## src/rtl/key_router_pkg.sv

```systemverilog
// Shared definitions for the key router: FSM state encoding, default timing
// constants and a small helper used to size the shared counter.
package key_router_pkg;

  typedef enum logic [2:0] {
    ST_IDLE     = 3'd0,
    ST_DB_PRESS = 3'd1,
    ST_HELD     = 3'd2,
    ST_REPEAT   = 3'd3,
    ST_DB_REL   = 3'd4
  } state_e;

  localparam int DEF_N_CH    = 3;
  localparam int DEF_SEL_W   = 2;
  localparam int DEF_DEB_CYC = 16;
  localparam int DEF_REP_DLY = 64;
  localparam int DEF_REP_PER = 16;

  // Largest of three timing constants; the shared counter must cover all of them.
  function automatic int max3(input int a, input int b, input int c);
    int m;
    m = a;
    if (b > m) m = b;
    if (c > m) m = c;
    return m;
  endfunction

endpackage

```

## src/rtl/key_sync.sv

```systemverilog
// Two-flop synchronizer for the raw push-key. Resets to 1 so a key is seen as
// released until two clean samples have passed through after reset.
module key_sync (
  input  logic clk,
  input  logic rst_n,
  input  logic async_in,
  output logic sync_out
);

  logic meta_q;
  logic sync_q;

  // Shift the asynchronous input through two flops.
  always_ff @(posedge clk) begin
    if (!rst_n) begin
      meta_q <= 1'b1;
      sync_q <= 1'b1;
    end else begin
      meta_q <= async_in;
      sync_q <= meta_q;
    end
  end

  assign sync_out = sync_q;

endmodule

```

## src/rtl/key_router_n.sv

```systemverilog
// Debounced push-key with auto-repeat, routed to one of N_CH channels chosen
// by sel at the moment the press is accepted. One shared counter serves the
// press debounce, repeat delay, repeat period and release debounce.
module key_router_n
  import key_router_pkg::*;
#(
  parameter int N_CH    = DEF_N_CH,
  parameter int SEL_W   = DEF_SEL_W,
  parameter int DEB_CYC = DEF_DEB_CYC,
  parameter int REP_DLY = DEF_REP_DLY,
  parameter int REP_PER = DEF_REP_PER
) (
  input  logic             clk,
  input  logic             rst_n,
  input  logic             key_n,
  input  logic [SEL_W-1:0] sel,
  input  logic             repeat_en,
  output logic [N_CH-1:0]  pulse,
  output logic [N_CH-1:0]  level,
  output logic             busy
);

  localparam int CNT_MAX = max3(DEB_CYC, REP_DLY, REP_PER);
  localparam int CNT_W   = (CNT_MAX > 1) ? $clog2(CNT_MAX) : 1;

  localparam logic [CNT_W-1:0] DEB_LAST = CNT_W'(DEB_CYC - 1);
  localparam logic [CNT_W-1:0] DLY_LAST = CNT_W'(REP_DLY - 1);
  localparam logic [CNT_W-1:0] PER_LAST = CNT_W'(REP_PER - 1);
  localparam logic [SEL_W:0]   N_CH_V   = (SEL_W + 1)'(N_CH);

  // Reject parameter sets the design cannot honour.
  if (SEL_W < 1) begin : g_bad_sel_w
    $error("key_router_n: SEL_W must be >= 1");
  end
  if (N_CH < 1 || N_CH > (1 << SEL_W)) begin : g_bad_n_ch
    $error("key_router_n: N_CH must be in 1..2**SEL_W");
  end
  if (DEB_CYC < 1 || REP_DLY < 1 || REP_PER < 1) begin : g_bad_timing
    $error("key_router_n: DEB_CYC, REP_DLY and REP_PER must be >= 1");
  end

  logic             key_s;
  logic             pressed;
  state_e           state_q, state_d;
  logic [CNT_W-1:0] cnt_q, cnt_d;
  logic [SEL_W-1:0] ch_q, ch_d;
  logic             ch_ok_q, ch_ok_d;
  logic             fire;
  logic [N_CH-1:0]  pulse_d, level_d;
  logic [N_CH-1:0]  pulse_q, level_q;

  key_sync u_sync (
    .clk      (clk),
    .rst_n    (rst_n),
    .async_in (key_n),
    .sync_out (key_s)
  );

  assign pressed = ~key_s;

  // State, counter, latched channel and registered outputs.
  always_ff @(posedge clk) begin
    if (!rst_n) begin
      state_q <= ST_IDLE;
      cnt_q   <= '0;
      ch_q    <= '0;
      ch_ok_q <= 1'b0;
      pulse_q <= '0;
      level_q <= '0;
    end else begin
      state_q <= state_d;
      cnt_q   <= cnt_d;
      ch_q    <= ch_d;
      ch_ok_q <= ch_ok_d;
      pulse_q <= pulse_d;
      level_q <= level_d;
    end
  end

  // Next-state logic; release always takes priority over a repeat expiry.
  always_comb begin
    state_d = state_q;
    cnt_d   = cnt_q;
    ch_d    = ch_q;
    ch_ok_d = ch_ok_q;
    fire    = 1'b0;
    case (state_q)
      ST_IDLE: begin
        if (pressed) begin
          state_d = ST_DB_PRESS;
          cnt_d   = '0;
        end
      end
      ST_DB_PRESS: begin
        if (!pressed) begin
          state_d = ST_IDLE;
          cnt_d   = '0;
        end else if (cnt_q == DEB_LAST) begin
          state_d = ST_HELD;
          cnt_d   = '0;
          ch_d    = sel;
          ch_ok_d = ({1'b0, sel} < N_CH_V);
          fire    = 1'b1;
        end else begin
          cnt_d = cnt_q + CNT_W'(1);
        end
      end
      ST_HELD: begin
        if (!pressed) begin
          state_d = ST_DB_REL;
          cnt_d   = '0;
        end else if (!repeat_en) begin
          cnt_d = '0;
        end else if (cnt_q == DLY_LAST) begin
          state_d = ST_REPEAT;
          cnt_d   = '0;
          fire    = 1'b1;
        end else begin
          cnt_d = cnt_q + CNT_W'(1);
        end
      end
      ST_REPEAT: begin
        if (!pressed) begin
          state_d = ST_DB_REL;
          cnt_d   = '0;
        end else if (!repeat_en) begin
          state_d = ST_HELD;
          cnt_d   = '0;
        end else if (cnt_q == PER_LAST) begin
          cnt_d = '0;
          fire  = 1'b1;
        end else begin
          cnt_d = cnt_q + CNT_W'(1);
        end
      end
      ST_DB_REL: begin
        if (pressed) begin
          state_d = ST_HELD;
          cnt_d   = '0;
        end else if (cnt_q == DEB_LAST) begin
          state_d = ST_IDLE;
          cnt_d   = '0;
        end else begin
          cnt_d = cnt_q + CNT_W'(1);
        end
      end
      default: begin
        state_d = ST_IDLE;
        cnt_d   = '0;
      end
    endcase
  end

  // One-hot output decode from the upcoming state; an out-of-range channel
  // leaves every bit low for the whole press.
  always_comb begin
    pulse_d = '0;
    level_d = '0;
    for (int i = 0; i < N_CH; i++) begin
      pulse_d[i] = fire && ch_ok_d && (ch_d == SEL_W'(i));
      level_d[i] = ch_ok_d && (ch_d == SEL_W'(i)) &&
                   (state_d == ST_HELD || state_d == ST_REPEAT || state_d == ST_DB_REL);
    end
  end

  assign pulse = pulse_q;
  assign level = level_q;
  assign busy  = (state_q != ST_IDLE);

endmodule

```

## config.mk

```make
export PLATFORM = ihp-sg13g2
export DESIGN_NAME = key_router_n
export DESIGN_NICKNAME = d
export VERILOG_FILES = /design/src/rtl/key_router_pkg.sv /design/src/rtl/key_sync.sv /design/src/rtl/key_router_n.sv
export SDC_FILE = /design/constraint.sdc
export NUM_CORES = 1
export LEC_CHECK = 0
export CORE_AREA = 18 18 81 84
export CTS_CLUSTER_SIZE = 7
export DETAILED_ROUTE_END_ITERATION = 8
export DIE_AREA = 0 0 99 102
export DONT_BUFFER_PORTS = 1
export PLACE_DENSITY = 0.7
export SYNTH_ARGS = -nofsm -noshare
export SYNTH_HDL_FRONTEND = slang
export SYNTH_SLANG_ARGS = --single-unit
```

## constraint.sdc

```tcl
create_clock -name clk -period 1.3 [get_ports clk]
set_clock_uncertainty 0.05 [all_clocks]
set_input_delay 0.26 -clock clk [delete_from_list [all_inputs] [get_ports clk]]
set_output_delay 0.26 -clock clk [all_outputs]
set_load 0.05 [all_outputs]
```

==> results of run 1 <==
-- cell type report --
| cell class | instances | area, µm² | share of cell area (%) |
|---|---|---|---|
| sequential | 20 | 980 | 45.6 |
| multi-input combinational | 87 | 898 | 41.8 |
| tie | 20 | 145 | 6.75 |
| clock buffer | 5 | 45.4 | 2.11 |
| timing repair buffer | 6 | 43.5 | 2.03 |
| inverter | 7 | 38.1 | 1.77 |
-- state kept, by name, indices dropped and copies added (netlist names) --
| name | flops |
|---|---|
| u_sync.meta_q | 1 |
| ch_q | 2 |
| level | 3 |
| state_q | 3 |
| cnt_q | 6 |
| ch_ok_q | 1 |
| u_sync.sync_out | 1 |
| pulse | 3 |
-- worst reg2reg max path, stage delays in order (launching register included) --
cell,delay [ps]
dfrbpq_1,210
and4_1,240
nand4_1,150
buf_1,180
mux2_1,170
nor3_1,80
-- cell usage after synthesis, drive strengths merged --
| cell | instances |
|---|---|
| dfrbpq | 20 |
| buf | 7 |
| and2 | 4 |
| nand3 | 3 |
| o21ai | 7 |
| xor2 | 1 |
| a21oi | 6 |
| a21o | 3 |
| nor2b | 5 |
| nand2 | 8 |
| nor2 | 11 |
| xnor2 | 1 |
| and4 | 2 |
| tiehi | 1 |
| nand2b | 7 |
| a22oi | 2 |
| a221oi | 3 |
| nand4 | 3 |
| or2 | 2 |
| and3 | 1 |
| nor4 | 2 |
| nand3b | 1 |
| or3 | 4 |
| inv | 7 |
| mux2 | 6 |
| nor3 | 5 |
-- power groups by stage --
stage / clock [mW] / combinational, mW / sequential, mW
2_1_floorplan: 0 / 0.0301 / 0.843
3_3_place_gp: 0 / 0.0295 / 0.845
3_5_place_dp: 0 / 0.0297 / 0.845
4_1_cts: 0.205 / 0.0300 / 0.831
5_1_grt: 0.228 / 0.0352 / 0.830
6_report: 0.197 / 0.0310 / 0.831
-- per-layer routing --
layer | vias to the layer above | part of all wire, % | routed length [µm] | GRT usage (%)
Metal1 | 462 | - | - | -
Metal2 | 383 | 53 | 1560 | 11.8
Metal3 | 24 | 42 | 1230 | 6.76
Metal4 | 0 | 5.2 | 153 | 0.141
Metal5 | - | 0 | 0 | 0
-- logic make-up after synthesis --
group | Yosys count
other | 1
buffers and inverters | 14
xor gates and xnor gates | 2
AOI/OAI and AO/OA | 21
and+or+nand+nor | 58
muxes | 6
DFF | 20
-- how the worst min path moves through the flow --
stage	startpoint	endpoint	slack, ps	cells past startpoint
CTS	rst_n	u_sync.meta_q	80	1
finish	rst_n	ch_q[1]	90	1
global placement	u_sync.meta_q	u_sync.sync_out	210	1
floorplan	u_sync.meta_q	u_sync.sync_out	200	1
detailed placement	u_sync.meta_q	u_sync.sync_out	210	1
global route	rst_n	u_sync.meta_q	70	1
-- stage by stage --
stage | area [µm²] | cells | util, % | hold WS [ps] | power (mW)
6_report | 2150 | 145 | 53.6 | 92.9 | 1.06
5_1_grt | 2150 | 145 | 53.6 | 66.3 | 1.09
4_1_cts | 2150 | 145 | 53.6 | 84.7 | 1.07
3_5_place_dp | 2100 | 140 | 52.5 | 215 | 0.875
3_3_place_gp | 2100 | 140 | 52.5 | 208 | 0.874
2_1_floorplan | 2170 | 141 | - | 203 | 0.873
==> results.sh, run 1 <==
export IMPL_status="complete, no violations"
export IMPL_die_height_um=102
export IMPL_wl_per_cell_um=20.3
export IMPL_relSlewSlack_pct=91.1
export IMPL_dieWidth_um=99
export IMPL_ctsResizeCount=0
export IMPL_p_seq_share_pct=78.5
export IMPL_drt_iter0_drc=78
export IMPL_power_internal_mw=0.915
export IMPL_numCtsBuffers=5
export IMPL_pwr_share_clk_pct=18.6
export IMPL_diodes=0
export IMPL_ys_seq_elements=20
export IMPL_gp_congestion=0.448
export IMPL_cp_endpoint="level[2]"
export IMPL_crit_required_ps=1300
export IMPL_via_per_inst=5.99
export IMPL_period_needed_ps=1200
export IMPL_path_buf_inv=1
export IMPL_sw_frac_of_total_pct=13.6
export IMPL_final_fill_count=224
export IMPL_fin_setup_tns_ps=0
export IMPL_startpoint="cnt_q[3]"
export IMPL_nWellTaps=0
export IMPL_ys_seq_area_share_pct=48.3
export IMPL_cts_max_level=2
export IMPL_syn_to_final_growth_pct=5.90
export IMPL_cpPeakStageDelay_ps=240
export IMPL_dr_total_vias=869
export IMPL_synth_compound_area_share_pct=10.9
export IMPL_antenna_found_initial=0
export IMPL_fmax_ghz=0.831
export IMPL_rows=17
export IMPL_min_period_over_period_pct=92.6
export IMPL_worst_path_stages=5
export IMPL_clk_insertion_delay_late_ps=190
export IMPL_antenna_left=0
export IMPL_postCtsHoldBufs=0
export IMPL_grt_pass1_wl_um=4980
export IMPL_root_buffer="buf_2"
export IMPL_power_density_nw_per_um2=493
export IMPL_final_layout_size_suffix_gt1_share_pct=4.83
export IMPL_io_pins=13
export IMPL_cellLeakagePower_nw=123
export IMPL_cts_sinks=20
export IMPL_synth_comb_area_leader="simple AND/OR/NAND/NOR gates"
export IMPL_synthCells=122
export IMPL_ys_types=31
export IMPL_ys_warn_count=1
export IMPL_cp_start_kind="flip-flop"
export IMPL_clk_path_buf_depth=2
export IMPL_cts_setup_buffers=0
export IMPL_drt_wl_total_um=2940
export IMPL_cp_arrival_ps=1210
export IMPL_cts_tree="built"
export IMPL_drc=0
export IMPL_worstHoldPathType="input port to flip-flop"
export IMPL_worstMarginPinSlew_ps=224
export IMPL_p_comb_share_pct=2.9
export IMPL_dp_slack_ps=129
export IMPL_crit_path_end_kind="flip-flop"
export IMPL_core_um2=4010
export IMPL_place_hpwl_um=2300
export IMPL_avgSynthCellArea_um2=16.6
export IMPL_final_hold_viol_count=0
export IMPL_nets=153
export IMPL_rsz0062_at_grt="no"
export IMPL_grt_overflow=0
export IMPL_layout_common_cells="dfrbpq_1, tiehi, nor2_1"
export IMPL_grt_max_degree=10
export IMPL_synth_area_top_cells="dfrbpq_1, mux2_1, nor2_1"
export IMPL_slowest_stage="and4_1"
export IMPL_drv_fanout=0
export IMPL_clk_pin_slew_ps=60
export IMPL_rrSetupSlack_ps=100
export IMPL_worstSetupPathType="flip-flop to flip-flop"
export IMPL_io_buffers=0
export IMPL_path_cells="and4_1, nand4_1, buf_1, mux2_1, nor3_1"
export IMPL_grt_pass1_vias=870
export IMPL_ir_drop_mv=2.28
export IMPL_setup_viol=0
export IMPL_syn_area_um2=2030
export IMPL_rr_worst_depth=5
export IMPL_grtUsageTotal_pct=4.54
export IMPL_synth_simple_gate_area_share_pct=26.5
export IMPL_synth_xor_area_share_pct=1.43
export IMPL_r2r_end="level[2]"
export IMPL_dr_pass1_iters=4
export IMPL_setup_ws_ps=96.3
export IMPL_synth_top_area_cell="dfrbpq_1"
export IMPL_die_area_um2=10100
export IMPL_crit_family="simple AND/OR/NAND/NOR gates"
export IMPL_slew_violations=0
export IMPL_crit_path_max_fanout=7
export IMPL_switchingPower_mw=0.144
export IMPL_synthMuxAreaShare_pct=5.36
export IMPL_maxCapViolations=0
export IMPL_start_util_pct=50.6
export IMPL_yosys_area_top_type_share_pct=48.3
export IMPL_r2r_start="cnt_q[3]"
Note: power is estimated with default switching activity, not from simulation.
==> run 2, diff against run 1 <==
--- a/config.mk
+++ b/config.mk
@@ -5,12 +5,12 @@
 export SDC_FILE = /design/constraint.sdc
 export NUM_CORES = 1
 export LEC_CHECK = 0
+export BUFFER_PORTS_ARGS = -buffer_cell sg13g2_buf_2
 export CORE_AREA = 18 18 81 84
 export CTS_CLUSTER_SIZE = 7
 export DETAILED_ROUTE_END_ITERATION = 8
 export DIE_AREA = 0 0 99 102
-export DONT_BUFFER_PORTS = 1
-export PLACE_DENSITY = 0.7
+export PLACE_DENSITY = 0.74
 export SYNTH_ARGS = -nofsm -noshare
 export SYNTH_HDL_FRONTEND = slang
 export SYNTH_SLANG_ARGS = --single-unit
==> run 2 against run 1 <==
Compared with the run above:
- non-clock buffer count rose by 12
- critical path depth did not move
- global-route usage fell by 0.14 points
- clock power barely moved
- largest cell class unchanged
- largest power group unchanged
- highest routed layer unchanged
==> results.sh, run 2 (synthesis gave the netlist of run 1 again) <==
export IMPL_dieWidth_um=99
export IMPL_crit_path_max_fanout=7
export IMPL_diodes=0
export IMPL_wl_metal2_um=1680
export IMPL_ff_latch_area_um2=980
export IMPL_grt_max_degree=9
export IMPL_dr_pass1_iters=4
export IMPL_grt_overflow=0
export IMPL_cellLeakagePower_nw=117
export IMPL_die_area_um2=10100
export IMPL_rrSetupSlack_ps=120
export IMPL_status="complete, no violations"
export IMPL_metal3_length_um=1170
export IMPL_cts_tree="built"
export IMPL_grt_pass1_wl_um=4950
export IMPL_relSlewSlack_pct=91.7
export IMPL_place_inst=152
export IMPL_cts_max_level=2
export IMPL_nWellTaps=0
export IMPL_topRoutingLayerUsed="Metal4"
export IMPL_crit_required_ps=1300
export IMPL_drv_fanout=0
export IMPL_rsz0062_at_grt="no"
export IMPL_crit_path_end_kind="flip-flop"
export IMPL_grtUsageTotal_pct=4.40
export IMPL_setup_viol=0
export IMPL_clk_pin_slew_ps=60
export IMPL_postCtsHoldBufs=0
export IMPL_antenna_found_initial=0
export IMPL_cp_arrival_ps=1180
export IMPL_worstHoldPathType="input port to flip-flop"
export IMPL_worstMarginPinSlew_ps=207
export IMPL_start_util_pct=50.6
export IMPL_fmax_ghz=0.845
export IMPL_core_um2=4010
export IMPL_root_buffer="buf_2"
export IMPL_drc=0
export IMPL_io_buffers=12
export IMPL_syn_to_final_growth_pct=11.4
export IMPL_layoutNonFillerInstCount=157
export IMPL_fin_setup_tns_ps=0
export IMPL_die_height_um=102
export IMPL_setup_ws_ps=117
export IMPL_cts_setup_buffers=0
export IMPL_clk_insertion_delay_late_ps=180
export IMPL_wl_per_cell_um=18.8
export IMPL_largest_register="cnt_q"
export IMPL_io_pins=13
export IMPL_final_hold_viol_count=0
export IMPL_drt_iter0_drc=41
export IMPL_period_needed_ps=1180
export IMPL_grt_pass1_vias=894
export IMPL_dp_slack_ps=165
export IMPL_via_per_inst=5.69
export IMPL_largest_register_ff_count=6
export IMPL_clk_path_buf_depth=2
export IMPL_multiInputGateArea_um2=902
export IMPL_ir_drop_mv=3.23
export IMPL_rows=17
export IMPL_final_fill_count=227
export IMPL_gp_congestion=0.451
export IMPL_place_hpwl_um=2370
export IMPL_final_layout_size_suffix_gt1_share_pct=12.7
export IMPL_slew_violations=0
export IMPL_antenna_left=0
export IMPL_cts_sinks=20
export IMPL_min_period_over_period_pct=91.0
export IMPL_worstSetupPathType="flip-flop to flip-flop"
export IMPL_cp_start_kind="flip-flop"
export IMPL_numCtsBuffers=5
export IMPL_nets=165
export IMPL_metal4_length_um=115
export IMPL_dr_total_vias=893
export IMPL_layout_common_cells="dfrbpq_1, tiehi, buf_2"
export IMPL_maxCapViolations=0
export IMPL_power_density_nw_per_um2=472
export IMPL_drt_wl_total_um=2960
## run 2: power by group
part | total, mW | internal (mW) | switching [mW]
combinational | 0.0409 | 0.0150 | 0.0259
sequential | 0.831 | 0.828 | 0.00297
clock | 0.197 | 0.0765 | 0.120
## run 2: routing by layer
metal,GRT usage [%],up-vias
Metal1,-,486
Metal2,11.6,385
Metal3,6.24,22
Metal4,0.376,0
Metal5,0,-
## run 2: stage by stage
step	cell area (µm²)	hold WS, ps	power, mW	util, %
2_1_floorplan	2170	203	0.873	-
3_3_place_gp	2210	209	0.883	55.2
3_5_place_dp	2210	212	0.884	55.2
4_1_cts	2260	178	1.08	56.3
5_1_grt	2260	168	1.11	56.4
6_report	2260	186	1.07	56.4
## run 2: worst paths after layout
kind / start / to / depth (start not counted)
setup reg to reg: cnt_q[3] / level[2] / 5
setup / recovery: cnt_q[3] / level[2] / 5
hold reg to reg: u_sync.meta_q / u_sync.sync_out / 1
hold / removal: key_n / u_sync.meta_q / 2
## run 2: repair_timing
| action | CTS | global route |
|---|---|---|
| setup endpoints to repair | 0 | 1 |
| resized for setup | 0 | 1 |
| hold endpoints to repair | 0 | 0 |
## run 2: cell type report
cell class                 count  area share (%)
sequential                    20            43.3
timing repair buffer          18            6.74
inverter                       7            1.68
tie                           20            6.42
clock buffer                   5            2.00
multi-input combinational     87            39.9
## run 2: worst max-delay path, cell delays in order, from the launching register on
cell and delay (ps):
dfrbpq_1 210, and4_1 240, nand4_1 130, buf_1 170
mux2_1 160, nor3_1 80
==> run 3, diff against run 2 <==
--- a/config.mk
+++ b/config.mk
@@ -6,10 +6,12 @@
 export NUM_CORES = 1
 export LEC_CHECK = 0
 export BUFFER_PORTS_ARGS = -buffer_cell sg13g2_buf_2
+export CAP_MARGIN = 15
 export CORE_AREA = 18 18 81 84
 export CTS_CLUSTER_SIZE = 7
 export DETAILED_ROUTE_END_ITERATION = 8
 export DIE_AREA = 0 0 99 102
+export GPL_TIMING_DRIVEN = 0
 export PLACE_DENSITY = 0.74
 export SYNTH_ARGS = -nofsm -noshare
 export SYNTH_HDL_FRONTEND = slang
==> run 3 against run 2 <==
Compared with the run above:
- sequential share of layout area down 2.0 points
- highest routed layer unchanged
- global-route usage up 0.54 points
- utilization up 3.0 points
- largest power group unchanged
- routed wire length up 9.4%
- fmax down 4.5%
- clock-buffer cell count unchanged
- die area unchanged
- combinational power up 11%
- clock power up 3%
==> results.sh, run 3 (synthesis gave the netlist of run 1 again) <==
export IMPL_drc=0
export IMPL_clk_insertion_delay_late_ps=190
export IMPL_ir_drop_mv=8.47
export IMPL_cellLeakagePower_nw=111
export IMPL_syn_to_final_growth_pct=17.4
export IMPL_gp_congestion=0.451
export IMPL_clk_pin_slew_ps=60
export IMPL_cp_arrival_ps=1240
export IMPL_antenna_found_initial=0
export IMPL_rsz0062_at_grt="no"
export IMPL_min_period_over_period_pct=95.4
export IMPL_start_util_pct=50.6
export IMPL_dr_total_vias=963
export IMPL_io_buffers=11
export IMPL_worstMarginPinSlew_ps=183
export IMPL_via_per_inst=5.87
export IMPL_r2r_start="cnt_q[3]"
export IMPL_grtUsageTotal_pct=4.94
export IMPL_crit_path_end_kind="flip-flop"
export IMPL_power_density_nw_per_um2=452
export IMPL_sw_frac_of_total_pct=14.5
export IMPL_numCtsBuffers=5
export IMPL_crit_required_ps=1300
export IMPL_die_area_um2=10100
export IMPL_setup_viol=0
export IMPL_cts_max_level=2
export IMPL_cts_tree="built"
export IMPL_maxCapViolations=0
export IMPL_place_inst=157
export IMPL_pwr_share_clk_pct=18.8
export IMPL_drt_wl_total_um=3240
export IMPL_p_seq_share_pct=77.0
export IMPL_drv_fanout=0
export IMPL_hold_start="key_n"
export IMPL_grt_overflow=0
export IMPL_grt_max_degree=9
export IMPL_relSlewSlack_pct=92.7
export IMPL_die_height_um=102
export IMPL_wl_metal2_um=1690
export IMPL_hold_ws_ps=169
export IMPL_layout_common_cells="buf_2, tiehi, dfrbpq_1"
export IMPL_largest_register_ff_count=6
export IMPL_finalPower_mw=1.08
export IMPL_dr_pass1_iters=4
export IMPL_crit_path_max_fanout=8
export IMPL_cp_start_kind="flip-flop"
export IMPL_root_buffer="buf_2"
export IMPL_dieWidth_um=99
export IMPL_final_hold_viol_count=0
export IMPL_rows=17
export IMPL_io_pins=13
export IMPL_grt_pass1_wl_um=5430
export IMPL_nWellTaps=0
export IMPL_fmax_ghz=0.807
export IMPL_layoutNonFillerInstCount=164
export IMPL_worstSetupPathType="flip-flop to flip-flop"
export IMPL_status="complete, no violations"
export IMPL_core_um2=4010
export IMPL_period_needed_ps=1240
export IMPL_antenna_left=0
export IMPL_metal3_length_um=1280
export IMPL_switchingPower_mw=0.156
export IMPL_cts_sinks=20
export IMPL_p_comb_share_pct=4.2
export IMPL_diodes=0
export IMPL_drt_iter0_drc=56
export IMPL_power_internal_mw=0.922
export IMPL_metal4_length_um=266
export IMPL_clk_path_buf_depth=2
export IMPL_worstHoldPathType="input port to flip-flop"
export IMPL_startpoint="cnt_q[3]"
export IMPL_nets=172
export IMPL_grt_pass1_vias=960
export IMPL_largest_register="cnt_q"
export IMPL_final_layout_size_suffix_gt1_share_pct=19.5
export IMPL_wl_per_cell_um=19.7
export IMPL_slew_violations=0
export IMPL_place_hpwl_um=2460
export IMPL_postCtsHoldBufs=0
## run 3: power groups by stage
stage / clock [mW] / sequential, mW / combinational (mW)
finish: 0.203 / 0.831 / 0.0455
global route: 0.249 / 0.827 / 0.0515
CTS: 0.215 / 0.829 / 0.0442
detailed placement: 0 / 0.844 / 0.0439
global placement: 0 / 0.844 / 0.0410
floorplan: 0 / 0.843 / 0.0301
## run 3: critical path, cell delays in order (launching register included)
cell and delay, ps:
dfrbpq_2 200, and4_1 180, buf_8 80, buf_2 110
nand4_1 110, buf_4 120, mux2_1 140, nor3_1 100
## run 3: cell type report
class,instances,area (µm²)
fillers,219,1630
flip-flops and latches,20,985
multi-input cells,87,907
repair buffers,18,156
tie cells,20,145
plain buffers,7,107
clock buffers,5,45.4
inverters,7,38.1
## run 3: path summary, 6_finish.rpt
| check | end | slack (ps) | depth (start not counted) |
|---|---|---|---|
| setup / recovery | level[0] | 60 | 7 |
| hold / removal | u_sync.meta_q | 170 | 2 |
| setup reg to reg | level[0] | 60 | 7 |
| hold reg to reg | u_sync.sync_out | 230 | 1 |
## run 3: what timing repair did
item | 4_1_cts | 5_1_grt
pin swaps | 0 | 2
setup buffers | 0 | 2
endpoints found under the setup margin | 3 | 8
gates resized for setup | 2 | 6
## run 3: metrics by stage
stage / setup WS, ps / util [%] / instance area (µm²) / TNS, ps
global placement: 209 / 56.6 / 2270 / 0
floorplan: 272 / - / 2170 / 0
detailed placement: -0.700 / 57.5 / 2300 / -0.700
global route: 1.11 / 59.5 / 2380 / 0
finish: 60.4 / 59.5 / 2380 / 0
CTS: 15.6 / 58.7 / 2360 / 0
## run 3: layer usage
layer   up-vias  share of wire (%)  global-route usage, %
Metal1      502                  -                      -
Metal4        0                8.2                  0.705
Metal3       49                 40                   7.02
Metal2      412                 52                   12.7
Metal5        -                  0                      0
